This design was run with a modified .lib file in place of the original IHP SG13G2 PDK's. Gate delays, capacitances and power were changed (see the excerpt below), so these are not the results of the original IHP SG13G2. The PDK's .lef, .gds and wire RC files are unchanged.

[src/rtl/operand_fetch.sv]
`default_nettype none
// ============================================================================
// Module      : operand_fetch
// Description : Serialises two source-operand reads through a single-port
//               register file and hands the pair plus tag to the ALU stage.
// Revision    : 1.0 - initial release
// ============================================================================
module operand_fetch #(
    parameter int DATA_W  = 16,
    parameter int ADDR_W  = 4,
    parameter int TAG_W   = 8,
    parameter int RF_LAT  = 1,
    parameter int ZERO_R0 = 1
) (
    input  logic              i_clk,
    input  logic              i_rst,
    input  logic              i_req_valid,
    output logic              o_req_ready,
    input  logic [ADDR_W-1:0] i_src_a,
    input  logic [ADDR_W-1:0] i_src_b,
    input  logic [TAG_W-1:0]  i_tag,
    output logic [ADDR_W-1:0] o_rf_addr,
    output logic              o_rf_rw,
    input  logic [DATA_W-1:0] i_rf_data,
    output logic              o_op_valid,
    input  logic              i_op_ready,
    output logic [DATA_W-1:0] o_op_a,
    output logic [DATA_W-1:0] o_op_b,
    output logic [TAG_W-1:0]  o_op_tag
);

    localparam int               c_CNT_W    = (RF_LAT > 0) ? $clog2(RF_LAT + 1) : 1;
    localparam logic [c_CNT_W-1:0] c_CNT_LAST = c_CNT_W'(RF_LAT);
    localparam logic             c_ZERO_R0  = (ZERO_R0 != 0);

    localparam logic [1:0] c_IDLE    = 2'd0;
    localparam logic [1:0] c_FETCH_A = 2'd1;
    localparam logic [1:0] c_FETCH_B = 2'd2;
    localparam logic [1:0] c_OUT     = 2'd3;

    logic [1:0]         r_state;
    logic [1:0]         w_state_nxt;
    logic [c_CNT_W-1:0] r_cnt;
    logic [ADDR_W-1:0]  r_src_a;
    logic [ADDR_W-1:0]  r_src_b;
    logic [TAG_W-1:0]   r_tag;
    logic [DATA_W-1:0]  r_op_a;
    logic [DATA_W-1:0]  r_op_b;

    logic w_accept;
    logic w_in_skip_a;
    logic w_in_zero_b;
    logic w_in_skip_b;
    logic w_lat_zero_b;
    logic w_lat_copy_b;
    logic w_fetching;
    logic w_last;

    assign w_accept     = i_req_valid && (r_state == c_IDLE);
    assign w_in_skip_a  = c_ZERO_R0 && (i_src_a == '0);
    assign w_in_zero_b  = c_ZERO_R0 && (i_src_b == '0);
    assign w_in_skip_b  = w_in_zero_b || (!w_in_skip_a && (i_src_b == i_src_a));
    // Only meaningful in FETCH_A, where A is known not to be skipped.
    assign w_lat_zero_b = c_ZERO_R0 && (r_src_b == '0);
    assign w_lat_copy_b = !w_lat_zero_b && (r_src_b == r_src_a);
    assign w_fetching   = (r_state == c_FETCH_A) || (r_state == c_FETCH_B);
    assign w_last       = (r_cnt == c_CNT_LAST);

    always_comb begin
        w_state_nxt = r_state;
        case (r_state)
            c_IDLE: begin
                if (i_req_valid) begin
                    if (!w_in_skip_a)      w_state_nxt = c_FETCH_A;
                    else if (!w_in_skip_b) w_state_nxt = c_FETCH_B;
                    else                   w_state_nxt = c_OUT;
                end
            end
            c_FETCH_A: begin
                if (w_last) w_state_nxt = (w_lat_zero_b || w_lat_copy_b) ? c_OUT : c_FETCH_B;
            end
            c_FETCH_B: begin
                if (w_last) w_state_nxt = c_OUT;
            end
            default: begin
                if (i_op_ready) w_state_nxt = c_IDLE;
            end
        endcase
    end

    always_ff @(posedge i_clk) begin
        if (i_rst) begin
            r_state <= c_IDLE;
            r_cnt   <= '0;
            r_src_a <= '0;
            r_src_b <= '0;
            r_tag   <= '0;
            r_op_a  <= '0;
            r_op_b  <= '0;
        end else begin
            r_state <= w_state_nxt;
            r_cnt   <= (w_fetching && !w_last) ? r_cnt + 1'b1 : '0;

            if (w_accept) begin
                r_src_a <= i_src_a;
                r_src_b <= i_src_b;
                r_tag   <= i_tag;
                if (w_in_skip_a) r_op_a <= '0;
                if (w_in_zero_b) r_op_b <= '0;
            end

            // Capture on the final cycle of each read window.
            if (r_state == c_FETCH_A && w_last) begin
                r_op_a <= i_rf_data;
                if (w_lat_copy_b) r_op_b <= i_rf_data;
            end
            if (r_state == c_FETCH_B && w_last) begin
                r_op_b <= i_rf_data;
            end
        end
    end

    always_comb begin
        o_rf_addr = '0;
        if (r_state == c_FETCH_A)      o_rf_addr = r_src_a;
        else if (r_state == c_FETCH_B) o_rf_addr = r_src_b;
    end

    assign o_rf_rw     = 1'b0;
    assign o_req_ready = (r_state == c_IDLE);
    assign o_op_valid  = (r_state == c_OUT);
    assign o_op_a      = r_op_a;
    assign o_op_b      = r_op_b;
    assign o_op_tag    = r_tag;

endmodule
`default_nettype wire

[config.mk]
export PLATFORM = ihp-sg13g2
export DESIGN_NAME = operand_fetch
export DESIGN_NICKNAME = d
export VERILOG_FILES = /design/src/rtl/operand_fetch.sv
export SDC_FILE = /design/constraint.sdc
export NUM_CORES = 1
export LEC_CHECK = 0
export BUFFER_PORTS_ARGS = -buffer_cell sg13g2_buf_1
export CAP_MARGIN = 10
export CORE_MARGIN = 20
export CORE_UTILIZATION = 49
export CTS_BUF_LIST = sg13g2_buf_16
export DETAILED_ROUTE_END_ITERATION = 16
export GPL_ROUTABILITY_DRIVEN = 0
export LIB_FILES = /design/modified/sg13g2_stdcell_typ_1p20V_25C.lib
export PLACE_DENSITY = 0.81
export SLEW_MARGIN = 15
export SYNTH_ARGS = -nofsm -noshare
export SYNTH_HDL_FRONTEND = slang
export SYNTH_SLANG_ARGS = --single-unit
[constraint.sdc]
create_clock -name i_clk -period 5 [get_ports i_clk]
set_input_delay 0.25 -clock i_clk [delete_from_list [all_inputs] [get_ports i_clk]]
set_output_delay 0.25 -clock i_clk [all_outputs]
set_load 0.02 [all_outputs]
[ihp-sg13g2_excerpts/config.mk]
# From ihp-sg13g2/config.mk (excerpt)
# The design's config.mk overrides what is set with ?=.
export DONT_USE_CELLS += \
sg13g2_lgcp_1 \
sg13g2_sighold \
sg13g2_slgcp_1 \
sg13g2_dfrbp_2
export IO_PLACER_V ?= Metal2
export IO_PLACER_H ?= Metal3
export MIN_ROUTING_LAYER    ?= Metal2
export MAX_ROUTING_LAYER    ?= Metal5
[ihp-sg13g2_excerpts/tech.lef]
# From ihp-sg13g2/lef/sg13g2_tech.lef (excerpt)
LAYER Metal1
  TYPE ROUTING ;
  DIRECTION HORIZONTAL ;
  PITCH 0.42 ;
  WIDTH 0.16 ;
END Metal1
LAYER Metal2
  TYPE ROUTING ;
  DIRECTION VERTICAL ;
  PITCH 0.48 ;
  WIDTH 0.20 ;
END Metal2
LAYER Metal3
  TYPE ROUTING ;
  DIRECTION HORIZONTAL ;
  PITCH 0.42 ;
  WIDTH 0.20 ;
END Metal3
LAYER Metal4
  TYPE ROUTING ;
  DIRECTION VERTICAL ;
  PITCH 0.48 ;
  WIDTH 0.20 ;
END Metal4
LAYER Metal5
  TYPE ROUTING ;
  DIRECTION HORIZONTAL ;
  PITCH 0.42 ;
  WIDTH 0.20 ;
END Metal5
# From ihp-sg13g2/lef/sg13g2_stdcell.lef (excerpt)
SITE CoreSite
  CLASS CORE ;
  SIZE 0.48 BY 3.78 ;
END CoreSite
[ihp-sg13g2_excerpts/setRC.tcl]
# From ihp-sg13g2/setRC.tcl (excerpt)
# Resistance in kohm and capacitance in pF, per um of wire. Final timing uses extracted values instead.
set_layer_rc -layer Metal2 -resistance 2.53519E-03 -capacitance 1.69121E-04
set_layer_rc -layer Metal3 -resistance 1.54329E-03 -capacitance 1.82832E-04
set_layer_rc -layer Metal4 -resistance 6.31424E-04 -capacitance 1.66454E-04
set_layer_rc -layer Metal5 -resistance 6.84051E-04 -capacitance 8.57431E-05
set_wire_rc -signal -resistance 2.07259E-03 -capacitance 1.73072E-04
set_wire_rc -clock -resistance 2.48603E-03 -capacitance 1.44812E-04
[ihp-sg13g2_excerpts/modified/cells.lib]
/* modified .lib (not the original values) */
/* An excerpt, not the whole library; the values are the modified ones that the flow read. Cells:
   for some kinds of gate, the type with the most total area after synthesis. Some cells of the
   worst setup path after layout are included. Some of that path's arcs have their delay table, with
   only the index points near the path's slews and loads. Where several tables fit an arc's edges,
   the slowest sets its delay; tables that set no delay on this path are left out. The other tables
   are samples, cut to their first index points. Other cells, attributes and tables are omitted. */
/* /design/modified/sg13g2_stdcell_typ_1p20V_25C.lib (modified) */
library (sg13g2_stdcell_typ_1p20V_25C) {
  delay_model : table_lookup;
  capacitive_load_unit (1,pf);
  leakage_power_unit : "1pW";
  time_unit : "1ns";
  voltage_unit : "1V";
  nom_voltage : 1.2;
  power_lut_template (POWER_7x7ds1) {
    variable_1 : input_transition_time;
    variable_2 : total_output_net_capacitance;
  }
  lu_table_template (TIMING_DELAY_7x7ds1) {
    variable_1 : input_net_transition;
    variable_2 : total_output_net_capacitance;
  }
  power_lut_template (passive_POWER_7x1ds1) {
    variable_1 : input_transition_time;
  }
  cell (sg13g2_a22oi_1) {
    area : 10.8486;
    cell_leakage_power : 172.193;
    pin (Y) {
      direction : "output";
      function : "!((A1*A2)+(B1*B2))";
      timing () {
        related_pin : "B1";
        timing_sense : negative_unate;
        timing_type : combinational;
        when : "(A1 * !A2)";
        cell_fall (TIMING_DELAY_7x7ds1) {
          index_1 ("0.3294, 0.6408");
          index_2 ("0.001, 0.0234");
          values ( \
            "0.177398, 0.440403", \
            "0.224778, 0.580584" \
          );
        }
      }
      internal_power () {
        related_pin : "B2";
        rise_power (POWER_7x7ds1) {
          index_1 ("0.0186, 0.0966");
          index_2 ("0.001, 0.0234, 0.039");
          values ( \
            "0.00360572, 0.0039462, 0.00392977", \
            "0.00323674, 0.00363113, 0.00371532" \
          );
        }
      }
    }
    pin (A1) {
      direction : "input";
      capacitance : 0.00291739;
    }
    pin (A2) {
      direction : "input";
      capacitance : 0.00290995;
    }
    pin (B1) {
      direction : "input";
      capacitance : 0.0028556;
    }
    pin (B2) {
      direction : "input";
      capacitance : 0.00283447;
    }
  }
  cell (sg13g2_and2_1) {
    area : 9.072;
    cell_leakage_power : 136.234;
    pin (X) {
      direction : "output";
      function : "(A*B)";
      timing () {
        related_pin : "A";
        timing_sense : positive_unate;
        timing_type : combinational;
        cell_rise (TIMING_DELAY_7x7ds1) {
          index_1 ("0.0186, 0.0966, 0.174");
          index_2 ("0.001, 0.0234, 0.039");
          values ( \
            "0.0848608, 0.172905, 0.228845", \
            "0.126064, 0.215354, 0.271196", \
            "0.153102, 0.24345, 0.299581" \
          );
        }
      }
    }
    pin (A) {
      direction : "input";
      capacitance : 0.00195777;
    }
    pin (B) {
      direction : "input";
      capacitance : 0.00195281;
    }
  }
  cell (sg13g2_buf_1) {
    area : 7.2576;
    cell_leakage_power : 124.658;
    pin (X) {
      direction : "output";
      function : "A";
      timing () {
        related_pin : "A";
        timing_sense : positive_unate;
        timing_type : combinational;
        cell_rise (TIMING_DELAY_7x7ds1) {
          index_1 ("0.0186, 0.0966, 0.174");
          index_2 ("0.001, 0.0234, 0.039");
          values ( \
            "0.0959227, 0.222558, 0.30666", \
            "0.16014, 0.28801, 0.372249", \
            "0.200311, 0.329603, 0.413682" \
          );
        }
      }
    }
    pin (A) {
      direction : "input";
      capacitance : 0.00221812;
    }
  }
  cell (sg13g2_dfrbpq_1) {
    area : 48.9888;
    cell_leakage_power : 546.252;
    pin (Q) {
      direction : "output";
      function : "IQ";
      timing () {
        related_pin : "CLK";
        timing_sense : non_unate;
        timing_type : rising_edge;
        cell_rise (TIMING_DELAY_7x7ds1) {
          index_1 ("0.0186, 0.0966");
          index_2 ("0.001, 0.0234, 0.039");
          values ( \
            "0.179759, 0.254789, 0.304603", \
            "0.222965, 0.298657, 0.348604" \
          );
        }
      }
    }
    pin (CLK) {
      direction : "input";
      capacitance : 0.00252041;
      internal_power () {
        rise_power (passive_POWER_7x1ds1) {
          index_1 ("0.0186, 0.0966");
          values ( \
            "0.013919, 0.0134322" \
          );
        }
      }
    }
    pin (D) {
      direction : "input";
      capacitance : 0.00129185;
    }
    pin (RESET_B) {
      direction : "input";
      capacitance : 0.00462886;
    }
    ff (IQ,IQN) {
      clear : "RESET_B'";
      clocked_on : "CLK";
      next_state : "D";
    }
  }
  cell (sg13g2_inv_1) {
    area : 5.4432;
    cell_leakage_power : 86.3144;
    pin (Y) {
      direction : "output";
      function : "!(A)";
      timing () {
        related_pin : "A";
        timing_sense : negative_unate;
        timing_type : combinational;
        cell_rise (TIMING_DELAY_7x7ds1) {
          index_1 ("0.174, 0.3294, 0.6408");
          index_2 ("0.001, 0.0234");
          values ( \
            "0.0865538, 0.281803", \
            "0.107537, 0.372902", \
            "0.132161, 0.505206" \
          );
        }
      }
    }
    pin (A) {
      direction : "input";
      capacitance : 0.00283878;
    }
  }
  cell (sg13g2_mux2_1) {
    area : 18.144;
    cell_leakage_power : 342.411;
    pin (X) {
      direction : "output";
      function : "(!S*A0)+(S*A1)";
      timing () {
        related_pin : "A0";
        timing_sense : positive_unate;
        timing_type : combinational;
        cell_rise (TIMING_DELAY_7x7ds1) {
          index_1 ("0.0186, 0.0966");
          index_2 ("0.001, 0.0234, 0.039");
          values ( \
            "0.0902045, 0.170837, 0.221519", \
            "0.130753, 0.211765, 0.262558" \
          );
        }
      }
    }
    pin (A0) {
      direction : "input";
      capacitance : 0.00289177;
    }
    pin (A1) {
      direction : "input";
      capacitance : 0.00299999;
    }
    pin (S) {
      direction : "input";
      capacitance : 0.00525232;
    }
  }
  cell (sg13g2_nand2_1) {
    area : 7.2576;
    cell_leakage_power : 80.4331;
    pin (Y) {
      direction : "output";
      function : "!(A*B)";
      timing () {
        related_pin : "A";
        timing_sense : negative_unate;
        timing_type : combinational;
        cell_rise (TIMING_DELAY_7x7ds1) {
          index_1 ("0.0186, 0.0966");
          index_2 ("0.001, 0.0234, 0.039");
          values ( \
            "0.0377119, 0.144188, 0.215959", \
            "0.0725513, 0.214992, 0.289323" \
          );
        }
      }
      internal_power () {
        related_pin : "B";
        rise_power (POWER_7x7ds1) {
          index_1 ("0.0186, 0.0966");
          index_2 ("0.001, 0.0234");
          values ( \
            "0.00226342, 0.00243461", \
            "0.00208641, 0.00227666" \
          );
        }
      }
    }
    pin (A) {
      direction : "input";
      capacitance : 0.00222217;
    }
    pin (B) {
      direction : "input";
      capacitance : 0.00229315;
    }
  }
  cell (sg13g2_nor2_1) {
    area : 7.2576;
    cell_leakage_power : 87.8989;
    pin (Y) {
      direction : "output";
      function : "!(A+B)";
    }
    pin (A) {
      direction : "input";
      capacitance : 0.00252376;
    }
    pin (B) {
      direction : "input";
      capacitance : 0.00242282;
    }
  }
  cell (sg13g2_nor2b_1) {
    area : 9.072;
    pin (Y) {
      direction : "output";
      function : "!(A+!B_N)";
      timing () {
        related_pin : "B_N";
        timing_sense : positive_unate;
        timing_type : combinational;
        cell_rise (TIMING_DELAY_7x7ds1) {
          index_1 ("0.174, 0.3294, 0.6408");
          index_2 ("0.001, 0.0234, 0.039");
          values ( \
            "0.210802, 0.429485, 0.578948", \
            "0.261716, 0.48172, 0.631532", \
            "0.331465, 0.556649, 0.705852" \
          );
        }
      }
    }
    pin (A) {
      direction : "input";
      capacitance : 0.00242649;
    }
    pin (B_N) {
      direction : "input";
      capacitance : 0.00188072;
    }
  }
  cell (sg13g2_o21ai_1) {
    area : 9.072;
    cell_leakage_power : 93.7136;
    pin (Y) {
      direction : "output";
      function : "!((A1+A2)*B1)";
      timing () {
        related_pin : "A1";
        timing_sense : negative_unate;
        timing_type : combinational;
        cell_rise (TIMING_DELAY_7x7ds1) {
          index_1 ("0.0186, 0.0966, 0.174");
          index_2 ("0.001, 0.0234");
          values ( \
            "0.0735256, 0.24599", \
            "0.104883, 0.281635", \
            "0.125272, 0.312142" \
          );
        }
      }
    }
    pin (A1) {
      direction : "input";
      capacitance : 0.00313554;
    }
    pin (A2) {
      direction : "input";
      capacitance : 0.00310676;
    }
    pin (B1) {
      direction : "input";
      capacitance : 0.00298496;
    }
  }
  cell (sg13g2_or2_1) {
    area : 9.072;
    cell_leakage_power : 132.129;
    pin (X) {
      direction : "output";
      function : "(A+B)";
      timing () {
        related_pin : "A";
        timing_sense : positive_unate;
        timing_type : combinational;
        cell_rise (TIMING_DELAY_7x7ds1) {
          index_1 ("0.0186, 0.0966, 0.174");
          index_2 ("0.001, 0.0234");
          values ( \
            "0.0653854, 0.141916", \
            "0.108495, 0.185632", \
            "0.136297, 0.214442" \
          );
        }
      }
    }
    pin (A) {
      direction : "input";
      capacitance : 0.00212313;
    }
    pin (B) {
      direction : "input";
      capacitance : 0.00197552;
    }
  }
  cell (sg13g2_tiehi) {
    area : 7.2576;
    cell_leakage_power : 87.0991;
    pin (L_HI) {
      direction : "output";
      function : "1";
    }
  }
  cell (sg13g2_xnor2_1) {
    area : 14.5152;
    cell_leakage_power : 262.935;
    pin (Y) {
      direction : "output";
      function : "!(A^B)";
      timing () {
        related_pin : "A";
        timing_sense : non_unate;
        timing_type : combinational;
        cell_rise (TIMING_DELAY_7x7ds1) {
          index_1 ("0.0186, 0.0966");
          index_2 ("0.001, 0.0234, 0.039");
          values ( \
            "0.069627, 0.238611, 0.353724", \
            "0.10488, 0.279786, 0.395365" \
          );
        }
      }
    }
    pin (A) {
      direction : "input";
      capacitance : 0.00556557;
    }
    pin (B) {
      direction : "input";
      capacitance : 0.00503743;
    }
  }
}
The following results are with the modified .lib, not the original.
# Word level (Yosys, flattened, before mapping)
# Index checks and enable logic that the tools add are counted.
[classes]
n_bitwise = 1
mux = 18
add_sub_neg = 1
n_eq_ne = 8
reduce_logical = 22
[ops]
columns = ["cell", "count"]
rows = [
  ["two-way mux 16 bit", 8],
  ["zero test 4 bit", 3],
  ["two-way mux 2 bit", 5],
  ["equality test 4 bit", 2],
  ["two-way mux 4 bit", 2],
  ["logical AND 1 bit", 6],
  ["inequality test 2 bit (second input constant)", 3],
  ["one-hot mux 2 bit (3 select lines)", 1],
  ["equality test 2 bit (second input constant)", 2],
  ["AND reduction 4 bit", 1],
  ["nonzero test 2 bit", 2],
  ["nonzero test 4 bit", 1],
  ["zero test 1 bit", 3],
  ["logical OR 1 bit", 3],
  ["equality test 2 x 1 -> 1 bit (second input constant)", 1],
  ["zero test 2 bit", 1],
  ["two-way mux 1 bit", 2],
  ["AND reduction 2 bit", 1],
  ["OR reduction 2 bit", 1],
  ["adder 1 bit (second input constant)", 1],
  ["NOT 1 bit", 1],
]
[totals]
inputBits = 36
elab_cells = 57
ff_bits = 51

# Depth between registers and ports, before layout
[depth]
ltp_word = 8
depth_mapped = 8

# Worst setup path after synthesis
# OpenSTA, ideal clock, no wires.
[synth_path]
kind = "reg2reg"
start = "register r_state[1]"
end = "register r_op_b[10] (netlist: o_op_b[10])"
setup_ns = 0.154
slack_ns = 2.978
t_arrival_ns = 1.868
path_buffers = 3
path_stages_with_launch = 9
path_cell_list = "dfrbpq_1 -> buf_8 -> nor2_2 -> and2_1 -> buf_4 -> a221oi_1 -> buf_2 -> nand3_1 -> o21ai_1"
[synth_via]
elab_chain_len = 6
[synth_rtl]
columns = ["item", "line_no", "source"]
rows = [
  ["start: declaration", "41", "logic [1:0] r_state;"],
  ["start signal: assignment", "93", "r_state <= c_IDLE;"],
  ["start signal: assignment", "101", "r_state <= w_state_nxt;"],
  ["zero test 2 bit (*)", "n/a", ""],
  ["named net o_req_ready", "18", "output logic o_req_ready,"],
  ["logical AND 1 bit (*)", "59", "assign w_accept = i_req_valid && (r_state == c_IDLE);"],
  ["two-way mux 16 bit (*)", "104", "if (w_accept) begin"],
  ["two-way mux 16 bit", "115", "if (w_lat_copy_b) r_op_b <= i_rf_data;"],
  ["two-way mux 16 bit (*)", "113", "if (r_state == c_FETCH_A && w_last) begin"],
  ["two-way mux 16 bit (*)", "117", "if (r_state == c_FETCH_B && w_last) begin"],
  ["end signal: assignment", "115", ""],
  ["end signal: assignment", "118", "r_op_b <= i_rf_data;"],
  ["end: declaration", "48", "logic [DATA_W-1:0] r_op_b;"],
]
# The timed path passes the listed nets; every way through them passes the cells marked *.
# A chain may end at the register's enable or synchronous reset.

# Final worst setup path
[layout_path]
start = "register r_state[1]"
end = "output o_rf_addr[1]"
[layout_via]
elab_chain_len = 3
[layout_rtl]
columns = ["item", "line_no", "source"]
rows = [
  ["equality test 2 bit", "126", "else if (r_state == c_FETCH_B) o_rf_addr = r_src_b;"],
  ["two-way mux 4 bit", "126", ""],
  ["two-way mux 4 bit (*)", "125", "if (r_state == c_FETCH_A) o_rf_addr = r_src_a;"],
  ["end: declaration", "22", "output logic [ADDR_W-1:0] o_rf_addr,"],
]
# Mark *: on every way between the ends. The rest lies on a longest branch, timed or not.

# Cells and area after synthesis, for the excerpt's cell types
[synth_cell_usage]
columns = ["cell_type", "count", "total_area_um2"]
rows = [
  ["dfrbpq_1", 51, 2498.4],
  ["nand2_1", 54, 391.9],
  ["a22oi_1", 21, 227.8],
  ["o21ai_1", 19, 172.4],
  ["nor2_1", 18, 130.6],
  ["buf_1", 13, 94.3],
  ["xnor2_1", 3, 43.5],
  ["and2_1", 3, 27.2],
  ["inv_1", 5, 27.2],
  ["mux2_1", 1, 18.1],
  ["nor2b_1", 2, 18.1],
  ["or2_1", 1, 9.1],
  ["tiehi", 1, 7.3],
  ["other types (15)", 52, 518.9],
  ["all cells", 244, 4185.0],
]

# Cell delays on the worst setup path of the routed design
# Loads are pin plus wire capacitance. Wire resistance can move a delay away from a plain table lookup.
[layout_path_start]
kind = "reg2out"
launch_clock_arrival_ns = 0.3485
[layout_arcs]
columns = ["cell_type", "pins", "edges", "input_wire_delay_ns", "input_slew_ns", "output_load_pF", "arc_delay_ns", "out_arrival_ns"]
rows = [
  ["dfrbpq_1", "CLK to Q", "rise to rise", 0.0000, 0.0482, 0.0184, 0.2546, 0.6031],
  ["buf_1", "A to X", "rise to rise", 0.0002, 0.0948, 0.0223, 0.2801, 0.8833],
  ["nor2b_1", "B_N to Y", "rise to rise", 0.0001, 0.1898, 0.0274, 0.4725, 1.3559],
  ["a22oi_1", "B1 to Y", "rise to fall", 0.0003, 0.3973, 0.0092, 0.2911, 1.6473],
  ["inv_1", "A to Y", "fall to rise", 0.0002, 0.2165, 0.0027, 0.1082, 1.7556],
  ["buf_1", "A to X", "rise to rise", 0.0000, 0.0915, 0.0223, 0.2771, 2.0327],
]
[layout_path_end]
t_arrival_ns = 2.0330
required_ns = 4.7500
slack_ns = 2.7170

The following results are with the modified .lib, not the original.
==> reports/metrics.json <==
{
  "critical_path.max_fanout": {"value": 7},
  "tritoncts": {"value": "done"},
  "timing.critical_path.mode_cell": {"value": "sg13g2_buf_1"},
  "critPathCapture": {"value": "o_rf_addr[1]"},
  "number_of_buffers_created_by_cts": {"value": 9},
  "worst_setup_hold_path_clk_slew": {"value": 50, "unit": "ps"},
  "clock_skew": {"value": 2.585, "unit": "ps"},
  "path_cells": {"value": "buf_1, nor2b_1, a22oi_1, inv_1, buf_1"},
  "io_pins": {"value": 83},
  "die_width": {"value": 132.4, "unit": "um"},
  "hold_depth": {"value": 3},
  "coreArea": {"value": 8012, "unit": "um2"},
  "antenna_cells": {"value": 0},
  "detail_route.first_pass.iterations": {"value": 4},
  "hold_buffer_count_at_cts": {"value": 0},
  "cts.repair_timing.setup_buffer_count": {"value": 0},
  "min_period": {"value": 2283, "unit": "ps"},
  "vias_per_cell": {"value": 5.495},
  "fanout_violations": {"value": 0},
  "clock_sinks": {"value": 51},
  "timing.rr.start": {"value": "r_state[1]$_SDFFE_PP0P_"},
  "unrepaired_setup_endpoints_after_global_routing": {"value": "no"},
  "grt_pass1_wl": {"value": 14290, "unit": "um"},
  "layout-drive-gt1-share": {"value": 0.03046},
  "power.internal": {"value": 1.172, "unit": "mW"},
  "finalNetCount": {"value": 427},
  "synth_area_leader_cell": {"value": "sg13g2_dfrbpq_1"},
  "cts.repair.resized": {"value": 0},
  "hold_path_class": {"value": "in -> reg"},
  "min_period_over_period": {"value": 0.4566},
  "fp.dieArea": {"value": 17540, "unit": "um2"},
  "netSwitchingPower": {"value": 161.8, "unit": "uW"},
  "die_h": {"value": 132.4, "unit": "um"},
  "finalHoldViolations": {"value": 0},
  "floorplan.initialDensity": {"value": 0.5224},
  "crit_cells": {"value": 5},
  "synth_top_cells_by_count": {"value": "sg13g2_nand2_1 (54), sg13g2_dfrbpq_1 (51), sg13g2_a22oi_1 (21)"},
  "pin_count_of_the_biggest_net_entering_global_routing": {"value": 9},
  "synth_top_flop_cell": {"value": "sg13g2_dfrbpq_1"},
  "final_util": {"value": 0.6966},
  "power.clock.fraction": {"value": 0.405},
  "cp_top_family": {"value": "buffers and inverters"},
  "finalWirelength": {"value": 9340, "unit": "um"},
  "seq_power_share": {"value": 0.541},
  "synthDistinctLibCells": {"value": 28},
  "wl_per_cell": {"value": 23.71, "unit": "um"},
  "max-vdd-ir-drop": {"value": 0.001648, "unit": "V"},
  "timing.critical_path.buf_inv": {"value": 3},
  "timing.critical_path.required": {"value": 4750, "unit": "ps"},
  "worst-r2r-cell-count": {"value": 7},
  "swShare": {"value": 0.1214},
  "max_slew.worst_pin.slew": {"value": 496.3, "unit": "ps"},
  "ant_nets": {"value": 0},
  "layout-area-overhead-vs-synth": {"value": 33.33, "unit": "%"},
  "timing.reg2reg.setup_slack": {"value": 2830, "unit": "ps"},
  "combinationalPowerShare": {"value": 0.055},
  "seq_area_frac_synth": {"value": 0.5970},
  "worst_r2r_endpoint": {"value": "o_op_tag[0]$_SDFFE_PP0P_"},
  "clock_tree.buffer_depth": {"value": 2},
  "tap_cells": {"value": 0},
  "cpPeakStageDelay": {"value": 470, "unit": "ps"},
  "antenna_found_initial": {"value": 0},
  "timing_worst_setup_path_type": {"value": "reg -> out"},
  "startpoint": {"value": "r_state[1]$_SDFFE_PP0P_"},
  "number_of_port_buffers": {"value": 81},
  "overflow": {"value": 0},
  "max_freq": {"value": 438.0, "unit": "MHz"},
  "synth.ff_latch_count": {"value": 51},
  "crit_path_end_kind": {"value": "output pin"},
  "arrival": {"value": 2030, "unit": "ps"},
  "syn-cell-area": {"value": 4186, "unit": "um2"},
  "route.vias.total": {"value": 2165},
  "row_count": {"value": 23},
  "synth_most_common_cell": {"value": "sg13g2_nand2_1"},
  "syn_area_per_cell": {"value": 17.16, "unit": "um2"},
  "syn_inst": {"value": 244},
  "timing.final.setup_violations": {"value": 0},
  "yosys_warnings": {"value": 1},
  "cp_slowest_cell": {"value": "sg13g2_nor2b_1"},
  "timing_max_transition_violations_final": {"value": 0},
  "totalNegativeSetupSlack": {"value": 0, "unit": "ps"},
  "htree_num_levels": {"value": 3},
  "cts.root.buffer_cell": {"value": "sg13g2_buf_16"},
  "worstSkewPairLatency": {"value": 350, "unit": "ps"},
  "biggest_area_contributors_in_the_synthesized_netlist": {"value": "sg13g2_dfrbpq_1 (60%), sg13g2_nand2_1 (9.4%), sg13g2_a22oi_1 (5.4%)"},
  "hpwl": {"value": 7530, "unit": "um"},
  "p_per_area": {"value": 239.0, "unit": "nW/um2"},
  "dr.first_iter.drc_count": {"value": 123},
  "maxCapViolations": {"value": 0},
  "first_global_vias": {"value": 2182},
  "drc": {"value": 0},
  "synth.top_cell.area_share": {"value": 0.5970},
  "globalRouteTotalUtil": {"value": 0.07484},
  "max-slew-margin-rel": {"value": 0.8021},
  "outcome": {"value": "completed"},
  "p_leak": {"value": 245.4, "unit": "nW"},
  "timing.critical_path.from_type": {"value": "flop"}
}
-- worst min-delay path, cell delays in order --
cell and delay (ps):
sg13g2_buf_1 120, sg13g2_nand2_1 80, sg13g2_o21ai_1 60
-- area by class of cell --
type	instances	area, um2
Sequential cell	51	2498
Multi-Input combinational cell	169	1495
Tie cell	52	377.4
Fill cell	381	2431
Timing Repair Buffer	103	747.5
Clock inverter	5	27.22
Inverter	5	27.22
Clock buffer	9	408.2
-- logic make-up after synthesis --
kind of cell,share of synthesized area
other,0.003468
and+or+nand+nor,0.1986
AOI/OAI and AO/OA,0.1437
xor gates and xnor gates,0.01041
muxes,0.004335
DFF,0.5970
buffers and inverters,0.04249
-- placed cells by master (no fill, tap or decap), types with 3 or more instances in the layout --
cell type	count
sg13g2_tiehi	51
sg13g2_dfrbpq_1	51
sg13g2_and2_1	3
sg13g2_nand2_1	54
sg13g2_buf_1	103
sg13g2_nand3_1	17
sg13g2_o21ai_1	19
sg13g2_a21oi_1	19
sg13g2_buf_16	9
sg13g2_xnor2_1	3
sg13g2_inv_1	10
sg13g2_a22oi_1	21
sg13g2_nor2_1	18
-- sequential cells by signal (all words and copies together) (netlist names) --
| register | flops |
|---|---|
| o_op_tag | 8 |
| r_state | 2 |
| o_op_a | 16 |
| r_src_a | 4 |
| o_op_b | 16 |
| r_cnt | 1 |
| r_src_b | 4 |
-- stage by stage --
step	hold slack, ps	instance area [um2]	setup WS (ps)	power [mW]	cells
floorplan	369.1	4549	2978	0.7750	294
global placement	338.5	5146	2972	0.8012	380
detailed placement	344.3	5146	2869	0.8033	380
CTS	174.2	5581	2720	1.338	394
global route	191.0	5581	2576	1.359	394
finish	190.9	5581	2717	1.334	394
-- metal layers --
layer | vias up | global-route usage | routed length (um) | part of all wire
Metal4 | 0 | 0.002691 | 420 | 0.045
Metal5 | - | 0 | 0 | 0
Metal2 | 986 | 0.2024 | 4980 | 0.53
Metal3 | 62 | 0.1071 | 3939 | 0.42
Metal1 | 1117 | - | - | -
-- power groups by stage --
stage / clock, mW / sequential, mW / combinational [mW]
after global routing: 0.557 / 0.722 / 0.0808
after detailed placement: 0 / 0.732 / 0.0714
final: 0.539 / 0.721 / 0.0731
after global placement: 0 / 0.731 / 0.0700
after floorplan: 0 / 0.735 / 0.0403
after CTS: 0.545 / 0.721 / 0.0723
-- worst min-delay path by stage --
stage / startpoint / endpoint / slack (ps)
CTS: i_rf_data[13] / o_op_b[13]$_SDFF_PP0_ / 170
finish: i_rf_data[7] / o_op_b[7]$_SDFF_PP0_ / 190
detailed placement: o_op_b[13]$_SDFF_PP0_ / o_op_b[13]$_SDFF_PP0_ / 340
global placement: o_op_b[13]$_SDFF_PP0_ / o_op_b[13]$_SDFF_PP0_ / 340
floorplan: r_cnt$_SDFF_PP0_ / r_cnt$_SDFF_PP0_ / 370
global route: i_rf_data[7] / o_op_b[7]$_SDFF_PP0_ / 190
Power figures use the tool's default switching activity.
